==> src/rtl/run_monitor_pkg.sv <==
// ============================================================================
// Module  : run_monitor_pkg
// Brief   : Shared types and default addresses for the CPU run monitor.
// Revision: 1.0 - initial release
// ============================================================================
`default_nettype none

package run_monitor_pkg;

  // Default MIPS boot vector and the fetch address that marks program end.
  localparam logic [31:0] DEF_RESET_VECTOR = 32'hBFC0_0000;
  localparam logic [31:0] DEF_HALT_ADDR    = 32'h0000_0000;

  typedef enum logic [1:0] {
    WAIT_START = 2'd0,
    RUN        = 2'd1,
    DONE       = 2'd2
  } state_e;

  typedef enum logic [1:0] {
    FAIL_NONE    = 2'd0,
    FAIL_V0      = 2'd1,
    FAIL_TIMEOUT = 2'd2,
    FAIL_START   = 2'd3
  } fail_e;

endpackage

`default_nettype wire

==> src/rtl/run_monitor_trace_buf.sv <==
// ============================================================================
// Module  : run_monitor_trace_buf
// Brief   : Circular buffer of redirect targets; index 0 reads the newest
//           entry, with a registered (1-cycle) read port.
// Revision: 1.0 - initial release
// ============================================================================
`default_nettype none

module run_monitor_trace_buf #(
  parameter int DEPTH = 8,
  parameter int IDX_W = $clog2(DEPTH)
) (
  input  logic             clk,
  input  logic             reset,
  input  logic             en_i,
  input  logic             wr_i,
  input  logic [31:0]      wdata_i,
  input  logic [IDX_W-1:0] idx_i,
  output logic [31:0]      rdata_o
);

  logic [31:0]      mem_q [DEPTH];
  logic [IDX_W-1:0] wptr_q;
  logic [31:0]      rdata_q;
  logic [IDX_W-1:0] rd_ptr;

  // Newest entry sits just behind the write pointer; DEPTH is a power of two
  // so the subtraction wraps naturally.
  always_comb begin
    rd_ptr = wptr_q - IDX_W'(1) - idx_i;
  end

  // Storage, write pointer and registered read; cleared entries read as 0.
  always_ff @(posedge clk) begin
    if (reset) begin
      for (int i = 0; i < DEPTH; i++) begin
        mem_q[i] <= '0;
      end
      wptr_q  <= '0;
      rdata_q <= '0;
    end else if (en_i) begin
      rdata_q <= mem_q[rd_ptr];
      if (wr_i) begin
        mem_q[wptr_q] <= wdata_i;
        wptr_q        <= wptr_q + IDX_W'(1);
      end
    end
  end

  assign rdata_o = rdata_q;

endmodule

`default_nettype wire

==> src/rtl/cpu_run_monitor.sv <==
// ============================================================================
// Module  : cpu_run_monitor
// Brief   : Watches the CPU fetch stream, detects halt / timeout / bad start,
//           counts fetches and redirects, and latches a single verdict.
//           Optional redirect trace enabled by macro RUN_MONITOR_TRACE_EN.
// Revision: 1.0 - initial release
// ============================================================================
`default_nettype none

module cpu_run_monitor
  import run_monitor_pkg::*;
#(
  parameter logic [31:0] RESET_VECTOR = DEF_RESET_VECTOR,
  parameter logic [31:0] HALT_ADDR    = DEF_HALT_ADDR,
  parameter int          CNT_W        = 16,
  parameter int          TRACE_DEPTH  = 8
) (
  input  logic                           clk,
  input  logic                           reset,
  input  logic                           clk_enable,
  input  logic                           active,
  input  logic [31:0]                    instr_address,
  input  logic [31:0]                    register_v0,
  input  logic [31:0]                    expected_v0,
  input  logic [CNT_W-1:0]               max_cycles,
  output logic                           done,
  output logic                           pass,
  output logic [1:0]                     fail_code,
  output logic [CNT_W-1:0]               cycle_count,
  output logic [CNT_W-1:0]               fetch_count,
  output logic [CNT_W-1:0]               redirect_count,
  input  logic [$clog2(TRACE_DEPTH)-1:0] trace_idx,
  output logic [31:0]                    trace_addr
);

  state_e           state_q, state_d;
  fail_e            fail_q, fail_d;
  logic             done_q, done_d;
  logic             pass_q, pass_d;
  logic [CNT_W-1:0] cyc_q, cyc_d;
  logic [CNT_W-1:0] fetch_q, fetch_d;
  logic [CNT_W-1:0] redir_q, redir_d;
  logic [31:0]      prev_pc_q, prev_pc_d;
  logic             halt_hit;
  logic             timeout_hit;
  logic             redirect_hit;

  // Counters stick at all-ones instead of wrapping.
  function automatic logic [CNT_W-1:0] sat_inc(input logic [CNT_W-1:0] v);
    return (&v) ? v : v + CNT_W'(1);
  endfunction

  // Termination conditions; the timeout compare is one bit wider so that
  // cycle_count+1 can never wrap onto a small limit.
  always_comb begin
    halt_hit    = (instr_address == HALT_ADDR) || !active;
    timeout_hit = (max_cycles != '0) &&
                  (({1'b0, cyc_q} + (CNT_W+1)'(1)) == {1'b0, max_cycles});
  end

  // Next-state, verdict and counter updates; everything holds unless enabled.
  always_comb begin
    state_d      = state_q;
    fail_d       = fail_q;
    done_d       = done_q;
    pass_d       = pass_q;
    cyc_d        = cyc_q;
    fetch_d      = fetch_q;
    redir_d      = redir_q;
    prev_pc_d    = prev_pc_q;
    redirect_hit = 1'b0;
    if (clk_enable) begin
      case (state_q)
        WAIT_START: begin
          if (instr_address == RESET_VECTOR) begin
            state_d   = RUN;
            prev_pc_d = instr_address;
            fetch_d   = CNT_W'(1);
          end else begin
            state_d = DONE;
            done_d  = 1'b1;
            fail_d  = FAIL_START;
          end
        end
        RUN: begin
          if (halt_hit) begin
            state_d = DONE;
            done_d  = 1'b1;
            pass_d  = (register_v0 == expected_v0);
            fail_d  = (register_v0 == expected_v0) ? FAIL_NONE : FAIL_V0;
          end else if (timeout_hit) begin
            state_d = DONE;
            done_d  = 1'b1;
            fail_d  = FAIL_TIMEOUT;
          end else begin
            cyc_d     = sat_inc(cyc_q);
            prev_pc_d = instr_address;
            if (instr_address != prev_pc_q) begin
              fetch_d = sat_inc(fetch_q);
              if (instr_address != (prev_pc_q + 32'd4)) begin
                redir_d      = sat_inc(redir_q);
                redirect_hit = 1'b1;
              end
            end
          end
        end
        default: begin
          // DONE: verdict and counters frozen until reset.
        end
      endcase
    end
  end

  // State and output registers with synchronous reset.
  always_ff @(posedge clk) begin
    if (reset) begin
      state_q   <= WAIT_START;
      fail_q    <= FAIL_NONE;
      done_q    <= 1'b0;
      pass_q    <= 1'b0;
      cyc_q     <= '0;
      fetch_q   <= '0;
      redir_q   <= '0;
      prev_pc_q <= '0;
    end else begin
      state_q   <= state_d;
      fail_q    <= fail_d;
      done_q    <= done_d;
      pass_q    <= pass_d;
      cyc_q     <= cyc_d;
      fetch_q   <= fetch_d;
      redir_q   <= redir_d;
      prev_pc_q <= prev_pc_d;
    end
  end

  assign done           = done_q;
  assign pass           = pass_q;
  assign fail_code      = fail_q;
  assign cycle_count    = cyc_q;
  assign fetch_count    = fetch_q;
  assign redirect_count = redir_q;

`ifdef RUN_MONITOR_TRACE_EN
  run_monitor_trace_buf #(
    .DEPTH (TRACE_DEPTH)
  ) u_trace_buf (
    .clk     (clk),
    .reset   (reset),
    .en_i    (clk_enable),
    .wr_i    (redirect_hit),
    .wdata_i (instr_address),
    .idx_i   (trace_idx),
    .rdata_o (trace_addr)
  );
`else
  logic trace_unused;
  assign trace_unused = ^{trace_idx, redirect_hit};
  assign trace_addr   = 32'd0;
`endif

endmodule

`default_nettype wire

==> config.mk <==
export PLATFORM = asap7
export DESIGN_NAME = cpu_run_monitor
export DESIGN_NICKNAME = d
export VERILOG_FILES = /design/src/rtl/run_monitor_pkg.sv /design/src/rtl/run_monitor_trace_buf.sv /design/src/rtl/cpu_run_monitor.sv
export SDC_FILE = /design/constraint.sdc
export NUM_CORES = 1
export LEC_CHECK = 0
export BUFFER_PORTS_ARGS = -buffer_cell BUFx2_ASAP7_75t_R
export CAP_MARGIN = 15
export CORE_ASPECT_RATIO = 1.75
export CORE_MARGIN = 1
export CORE_UTILIZATION = 52
export CORNER = BC
export CTS_CLUSTER_DIAMETER = 40
export DETAILED_ROUTE_END_ITERATION = 6
export PLACE_DENSITY = 0.84
export RECOVER_POWER = 50
export SYNTH_ARGS = -nofsm -noshare
export SYNTH_HDL_FRONTEND = slang
export SYNTH_HIERARCHICAL = 1
export SYNTH_MINIMUM_KEEP_SIZE = 0
export SYNTH_SLANG_ARGS = --single-unit
==> constraint.sdc <==
# times in ps, capacitances in fF
create_clock -name clk -period 950 [get_ports clk]
set_input_delay 142.5 -clock clk [delete_from_list [all_inputs] [get_ports clk]]
set_output_delay 142.5 -clock clk [all_outputs]
set_load 5 [all_outputs]
== Word level (Yosys, flattened, before mapping) ==
Index checks and enable logic that the tools add are counted.
Widths: inputs -> output; s select.

* Logic and storage cells: 69
* Input bits: 119
* Register bits: 86

* Bitwise logic cells: 4
* Reduce and logical (&&, ||, !) cells: 17
* Multiplexer cells: 22
* Eq/ne operators: 13
* $add $sub $neg: 5

{| class="wikitable"
|+ Operator list
! operator !! number
|-
| $mux 32 || 3
|-
| $mux 16 || 5
|-
| $ne 32x32->1 || 2
|-
| $pmux 32 s2 || 1
|-
| $add 16x1->16 const B || 3
|-
| $reduce_and 16->1 || 3
|-
| $add 32x3->32 const B || 1
|-
| $eq 32x32->1 || 1
|-
| $eq 32x32->1 const B || 1
|-
| $logic_not 32->1 || 1
|-
| $pmux 16 s2 || 1
|-
| $add 16x1->17 const B || 1
|-
| $eq 17x16->1 || 1
|-
| $reduce_bool 16->1 || 1
|-
| $reduce_and 7->1 || 2
|-
| $ne 2x2->1 const B || 6
|-
| $mux 2 || 5
|-
| $reduce_and 5->1 || 2
|-
| $pmux 2 s2 || 2
|-
| $reduce_and 3->1 || 2
|-
| $mux 1 || 4
|-
| $not 1->1 || 4
|-
| $reduce_and 4->1 || 1
|-
| $ne 3x3->1 const B || 1
|-
| 7 further kinds || 7
|}

== Depth between registers and ports, before layout ==
Gate-level depths: netlist of the first run.

* Word-level depth: 6
* Gate-level depth with buffers: 12

== Least setup slack after synthesis of the first run ==
No wires, ideal clock.

* Kind: input to register
* Start point: input port max_cycles[4]
* End point: register cyc_q[0] (netlist: cycle_count[0])
* Path slack: 559.6 ps
* Data arrival time: 375.3 ps
* Stages on the path: 10
* Buffers on the path: 2
* Cells stage by stage: XNOR2x2 -> XNOR2x2 -> OR5x1 -> OR5x1 -> OR5x1 -> BUFx3 -> NAND3x1 -> BUFx2 -> OA21x2 -> OA21x2

* Longest elaborated chain between the ends: 4

{| class="wikitable"
|+ RTL lines
! element !! RTL line !! text
|-
| from (decl) || cpu_run_monitor.sv:25 || <nowiki>input logic [CNT_W-1:0] max_cycles,</nowiki>
|-
| $eq 17x16->1 or $reduce_bool 16->1 (tied branches) || cpu_run_monitor.sv:58, cpu_run_monitor.sv:57 ||
|-
| $logic_and 1x1->1 (*) || cpu_run_monitor.sv:57 || <nowiki>timeout_hit = (max_cycles != '0) &&</nowiki>
|-
| $not 1->1 (no line) (*) || - ||
|-
| $reduce_and 5->1 (no line) (*) || - ||
|-
| to (signal assigned) || cpu_run_monitor.sv:130 || <nowiki>cyc_q <= cyc_d;</nowiki>
|-
| to (decl) || cpu_run_monitor.sv:40 || <nowiki>logic [CNT_W-1:0] cyc_q, cyc_d;</nowiki>
|}

Mark *: on every way between the ends. The rest lies on a longest branch, timed or not.
A chain may end at the register's enable or synchronous reset.

== Worst setup path after layout of the first run ==
* Start point: register cyc_q[0] (netlist: cycle_count[0])
* End point: register prev_pc_q[11]

* Longest elaborated chain between the ends: 5

{| class="wikitable"
|+ RTL lines
! element !! RTL line !! text
|-
| $add 16x1->17 || cpu_run_monitor.sv:58 || <nowiki>(({1'b0, cyc_q} + (CNT_W+1)'(1)) == {1'b0, max_cycles});</nowiki>
|-
| $eq 17x16->1 || cpu_run_monitor.sv:58 ||
|-
| $logic_and 1x1->1 || cpu_run_monitor.sv:57 ||
|-
| $ne 2x2->1 (no line) || - ||
|-
| $reduce_and 5->1 (no line) || - ||
|-
| to (signal assigned) || cpu_run_monitor.sv:133 || <nowiki>prev_pc_q <= prev_pc_d;</nowiki>
|-
| to (decl) || cpu_run_monitor.sv:43 || <nowiki>logic [31:0] prev_pc_q, prev_pc_d;</nowiki>
|}

Every way passes these cells.

==> impl_results.md, run 1 <==
* Placer Congestion at 0.542
* CTS H-Tree Depth at 3
* Yosys warns at 32
* Clock latency on the worst-skew pair at 51 ps
* Die width at around 13 microns
* Switch Pwr at 79.8 uW
* Largest net degree at the start of global routing at 54
* Least-Margin Pin Slew at 204 ps
* Top cell type by total area after synthesis: DFFHQNx1
* Site Rows at 68
* Worst Hold Class: reg -> reg
* Worst Setup End Kind: register
* Port Buffers at 167
* Final setup violation count at 0
* Critical Path Fanout Max at 53
* Vias in the first global route at 7842
* GR Overflow Total at 0
* Crit path arrival time at 526 ps
* Maximum clock frequency at 2060 MHz
* Top-area cell type share of the netlist area at about a quarter
* First-pass GRT wire length at 3550 microns
* Synth Register Bits at 86
* Routed len/inst at 2.08 microns
* Max_cap viols at 0
* Setup slack, reg-to-reg at ~460 ps
* Cts hold-fix bufs at 0
* Post-synth top cells: 86 x DFFHQNx1, 77 x INVx1, 67 x BUFx2
* Post-Synthesis Mean Instance Area at 0.123 sq um
* Die Y at 20.5 microns
* First-pass DRT Iterations at 4
* Yosys cell types at 40
* Kind of critical path: reg -> reg
* Post-route DRC at 0
* Tot GR Track Use at 10.4%
* Iter 0 DRT Violations at 226
* Ys flop type: DFFHQNx1
* Setup tns final at 0 ps
* Dpl cells at 1077
* Sw Share at about 26%
* Clock Pin Slew Worst Setup and Hold Paths at 22 ps
* Hold Violations, Final at 0
* Layout area overhead at 13.3%
* Combinational cell fraction of total power at 17.4%
* Worst Skew at between 4 and 5 ps
* Leakage Power at 74.0 nW
* Initial Util at 52.7%
* Final ANT Viol Nets at 0
* CTS tree: done
* Fin Hold WS at 37.0 ps
* Syn Inst Count at 821
* Fin crit period at 485 ps
* Cell-internal power at 232 uW
* Async set-reset flop share out of synthesis at 0%
* Seq pwr share at between 40% and 50%
* Full die area at 257 sq um
* Total CTS buffers at 9
* Worst EP required at 991 ps
* Worst setup SP type: register
* Top-count cell post-synth: DFFHQNx1
* Overall routed net length at 2280 microns
* CTS root buf: BUFx4
* Share of layout cells above drive strength 1 at ~41%
* CTS resizes at 0
* Max clock buf depth at 2
* Fin crit share at 51.1%
* RSZ-0062 raised after global routing: no
* Ant. Diodes at 0
* Total power draw at roughly 310 uW
* Sink Count at between 80 and 90
* Vias at 8000
* Pwr dens at 2710 mW/mm^2
* Max VDD drop at between 1000 and 1500 uV
* Mapped Area at between 100 and 150 sq um
* Fin. max-slew vios at 0
* Post-CTS Setup Repair Bufs at 0
* IO Pins at ~200
* Outcome: completed
* Clock group share of total power at between 30 and 40%
* Core area at 192 sq um
* Routed vias/inst at about 7.3
* Synth area leaders: DFFHQNx1 25%, XOR2x2 9.0%, XNOR2x2 7.6%, OR4x1 5.6%, OA211x2 5.2%
* Final Non-Filler Cells at 1093
* Slew HR at 36.3%
* Layout Nets at 1071
* Sequential fraction of the synthesis area at 24.8%
* DP HPWL at 1800 microns
==> worst max-delay path: stages, from the launching register on <==
cell and delay [ps]:
DFFHQNx1 60, OR4x1 73, NOR3x1 48, NOR3x1 20, OR5x1 34, OR4x1 33
NAND2x1 77, BUFx3 66, OA211x2 35
==> placed cells by master, fill, tap and decap left out, types with 2 or more instances in the layout <==
master / netlist / final
AND2x2: 16 / 16
AND3x1: 35 / 36
AND4x1: 17 / 17
AND5x1: 12 / 12
AO21x1: 29 / 29
AO221x1: 3 / 3
AO32x1: 13 / 13
AOI211x1: 3 / 3
AOI21x1: 10 / 10
BUFx2: 67 / 167
BUFx24: 0 / 3
BUFx3: 6 / 2
BUFx4: 0 / 9
DFFHQNx1: 86 / 86
INVx1: 77 / 77
INVx3: 0 / 3
NAND2x1: 59 / 60
NAND3x1: 4 / 4
NOR2x1: 21 / 21
NOR3x1: 15 / 15
OA211x2: 45 / 45
OA21x2: 21 / 21
OA31x2: 4 / 4
OAI21x1: 8 / 8
OAI22x1: 2 / 2
OR2x2: 9 / 9
OR3x1: 50 / 50
OR4x1: 56 / 56
OR5x1: 30 / 30
TIELOx1: 1 / 32
XNOR2x2: 48 / 48
XOR2x2: 57 / 57
==> stage by stage <==
stage          setup WS (ps)  area, sq um  utilization, %
6_report                 465          115            59.7
5_1_grt                  461          115            59.7
4_1_cts                  478          115            59.7
3_5_place_dp             474          112            58.4
3_3_place_gp             475          112            58.4
2_1_floorplan            560          103               -
==> per-layer routing <==
metal	part of all wire (%)	vias to the layer above	track usage (%)	wire, microns
M7	0	-	0	0
M6	0	0	0	0
M5	7.6	0	4.84	173
M4	6.9	167	2.05	157
M3	54	508	23.8	1230
M2	31	4175	19.1	715
M1	-	3150	-	-
==> cells by family after synthesis <==
family / after synthesis / synth area share [%]
xor+xnor: 106 / 16.8
simple gates: 330 / 32.5
compound gates: 141 / 16.0
buf+inv: 157 / 9.90
other cells: 1 / 0.0432
flops: 86 / 24.8
==> power groups by stage <==
stage | clock network, mW | logic (mW) | registers [mW]
6_report | 0.121 | 0.0542 | 0.137
2_1_floorplan | 0 | 0.0403 | 0.142
4_1_cts | 0.122 | 0.0541 | 0.137
3_3_place_gp | 0 | 0.0536 | 0.142
5_1_grt | 0.125 | 0.0561 | 0.137
3_5_place_dp | 0 | 0.0540 | 0.142
==> final timing paths <==
check / cells after the start / from / to
hold / removal: 1 / done / done
setup / recovery: 8 / cycle_count[0] / prev_pc_q[11]
setup reg to reg: 8 / cycle_count[0] / prev_pc_q[11]
hold reg to reg: 1 / done / done
==> cell type report <==
cell class                      instances  area (sq um)
Clock inverter                          4         0.335
Sequential cell                        86          25.1
Timing Repair Buffer                  169          12.3
Tie cell                               32          1.40
Tap cell                              136          3.97
Clock buffer                           12          2.23
Inverter                               77          3.37
Multi-Input combinational cell        577          66.1
Fill cell                            1053          77.5
==> registers in the layout, summed over array words and instances, names as in the netlist <==
signal / flops
cycle_count: 16
done: 1
fail_code: 2
fetch_count: 16
pass: 1
prev_pc_q: 32
redirect_count: 16
state_q: 2
No activity file was read; power rests on OpenSTA's default activity.
==> inputs of run 2 (changes only) <==
--- a/config.mk
+++ b/config.mk
@@ -9,11 +9,11 @@
 export CAP_MARGIN = 15
 export CORE_ASPECT_RATIO = 1.75
 export CORE_MARGIN = 1
-export CORE_UTILIZATION = 52
+export CORE_UTILIZATION = 50
 export CORNER = BC
 export CTS_CLUSTER_DIAMETER = 40
 export DETAILED_ROUTE_END_ITERATION = 6
-export PLACE_DENSITY = 0.84
+export PLACE_DENSITY = 0.85
 export RECOVER_POWER = 50
 export SYNTH_ARGS = -nofsm -noshare
 export SYNTH_HDL_FRONTEND = slang
==> constraint.sdc (replaced) <==
# times in ps, capacitances in fF
create_clock -name clk -period 410 [get_ports clk]
set_input_delay 61.5 -clock clk [delete_from_list [all_inputs] [get_ports clk]]
set_output_delay 61.5 -clock clk [all_outputs]
set_load 5 [all_outputs]
==> impl_results.md, run 2 (same netlist as run 1, synthesis figures left out) <==
* Full die area at 266 sq um
* Initial Util at 50.9%
* Max clock buf depth at 2
* Worst Hold Class: in -> reg
* RSZ-0062 raised after global routing: no
* Routed len/inst at ~2.1 microns
* Multi-input logic area at 66.1 sq um
* Hold Violations, Final at 0
* Critical Path Fanout Max at 16
* Layout Nets at approximately 1100
* Final setup violation count at 0
* Max FFs per register at 32
* Tot GR Track Use at 10.4%
* Overall routed net length at 2330 microns
* DP Area at 114 sq um
* Worst hold path cell count at 2
* CTS resizes at 0
* PnR worst setup slack at 38.4 ps
* Routed vias/inst at 7.26
* Kind of critical path: reg -> reg
* Post-route DRC at 0
* Worst Skew at around 4.0 ps
* Grt M3 use at between 20% and 30%
* Clock Pin Slew Worst Setup and Hold Paths at 22 ps
* Fin. max-slew vios at 0
* Vias at about 8000
* Clock latency on the worst-skew pair at 50 ps
* CTS H-Tree Depth at 3
* CTS tree: done
* FILL cells at 1091
* Worst setup SP type: register
* Post-route cell area at 116 sq um
* Layout area overhead at 14.6%
* Commonest non-fill, non-tap cell in the layout: BUFx2
* First-pass DRT Iterations at 4
* Fin crit share at 90.6%
* Maximum clock frequency at 2690 MHz
* IO Pins at a little over 200
* Largest net degree at the start of global routing at 52
* Worst EP required at 452 ps
* Max VDD drop at just over 4000 uV
* GR peak layer: M3
* Die width at between 10 and 15 microns
* CTS root buf: BUFx4
* Leakage Power at between 70 and 80 nW
* Ant. Diodes at 0
* Setup tns final at 0 ps
* GR Overflow Total at 0
* Final Non-Filler Cells at roughly 1100
* Least-Margin Pin Slew at 103 ps
* Slew HR at around two thirds
* Reg with most FFs: prev_pc_q
* Max_cap viols at 0
* Total CTS buffers at 9
* Sink Count at 86
* Final ANT Viol Nets at 0
* Post-CTS Setup Repair Bufs at 0
* Grt M4 use at 2.33%
* Setup slack, reg-to-reg at 38 ps
* FF-to-FF path depth at 9
* Commonest non-fill, non-tap cells in the layout: 173 x BUFx2, 86 x DFFHQNx1, 77 x INVx1
* DP HPWL at 1870 microns
* Reg2reg end: redirect_count[5]
* Worst min-delay path startpoint: instr_address[1]
* Fin crit period at 372 ps
* Site Rows at 69
* Port Buffers at about 170
* Iter 0 DRT Violations at 210
* Die Y at approximately 21 microns
* Grt M2 use at 18.5%
* Vias in the first global route at between 7000 and 8000
* Crit path arrival time at 414 ps
* Share of layout cells above drive strength 1 at 41.9%
* Pre-CTS setup slack at 43.6 ps
* Worst hold endpoint: prev_pc_q[1]
* Dpl cells at between 1000 and 1500
* Core area at 199 sq um
* Placer Congestion at ~0.59
* Outcome: completed
* First-pass GRT wire length at 3620 microns
* Pwr dens at around 6000 mW/mm^2
* RR Startpoint: cycle_count[2]
* FF/Latch Area at between 20 and 30 sq um
* Cts hold-fix bufs at 0
* Worst Setup End Kind: register
==> run 2: final cells by class <==
cell class                 count  area share, %
timing repair buffer         186           11.9
clock buffer                  14           1.81
sequential                    86           21.6
tie                           32           1.21
clock inverter                 2          0.163
multi-input combinational    577           57.0
tap                          138           3.47
inverter                      77           2.90
==> run 2: worst max path at each step <==
stage	from	slack, ps	to
floorplan	prev_pc_q[3]	77	redirect_count[5]
global placement	cycle_count[2]	44	redirect_count[5]
detailed placement	cycle_count[2]	44	redirect_count[5]
CTS	cycle_count[2]	45	redirect_count[5]
global route	cycle_count[2]	27	redirect_count[5]
finish	cycle_count[2]	38	redirect_count[5]
==> run 2: power breakdown <==
group          internal [mW]  switching [mW]  total [mW]  leakage, nW
logic                 0.0666          0.0597       0.126         60.0
clock network          0.135           0.120       0.256         1.96
registers              0.315         0.00158       0.317         14.2
total                  0.517           0.181       0.699         76.1
==> run 2: worst max-delay path: stages (launching register included) <==
cell and delay [ps]:
DFFHQNx1 49, OR4x1 63, XNOR2x2 30, OR5x1 31, OR5x1 37, OR5x1 41, BUFx2 31, AND5x1 34
NAND3x2 19, AND3x2 23
==> run 2: per-layer routing <==
| metal | part of all wire [%] | wire length [microns] |
|---|---|---|
| M7 | 0 | 0 |
| M6 | 0 | 0 |
| M5 | 8.1 | 189 |
| M4 | 7.2 | 167 |
| M3 | 54 | 1250 |
| M2 | 31 | 721 |
==> run 2: stage by stage <==
stage                     hold WS, ps  power, mW  util, %
after floorplan                  35.4      0.422        -
after global placement           36.5      0.454     57.2
after detailed placement         37.4      0.455     57.2
after CTS                        30.2      0.699     58.3
after global routing             29.3      0.713     58.3
final                            31.9      0.699     58.3
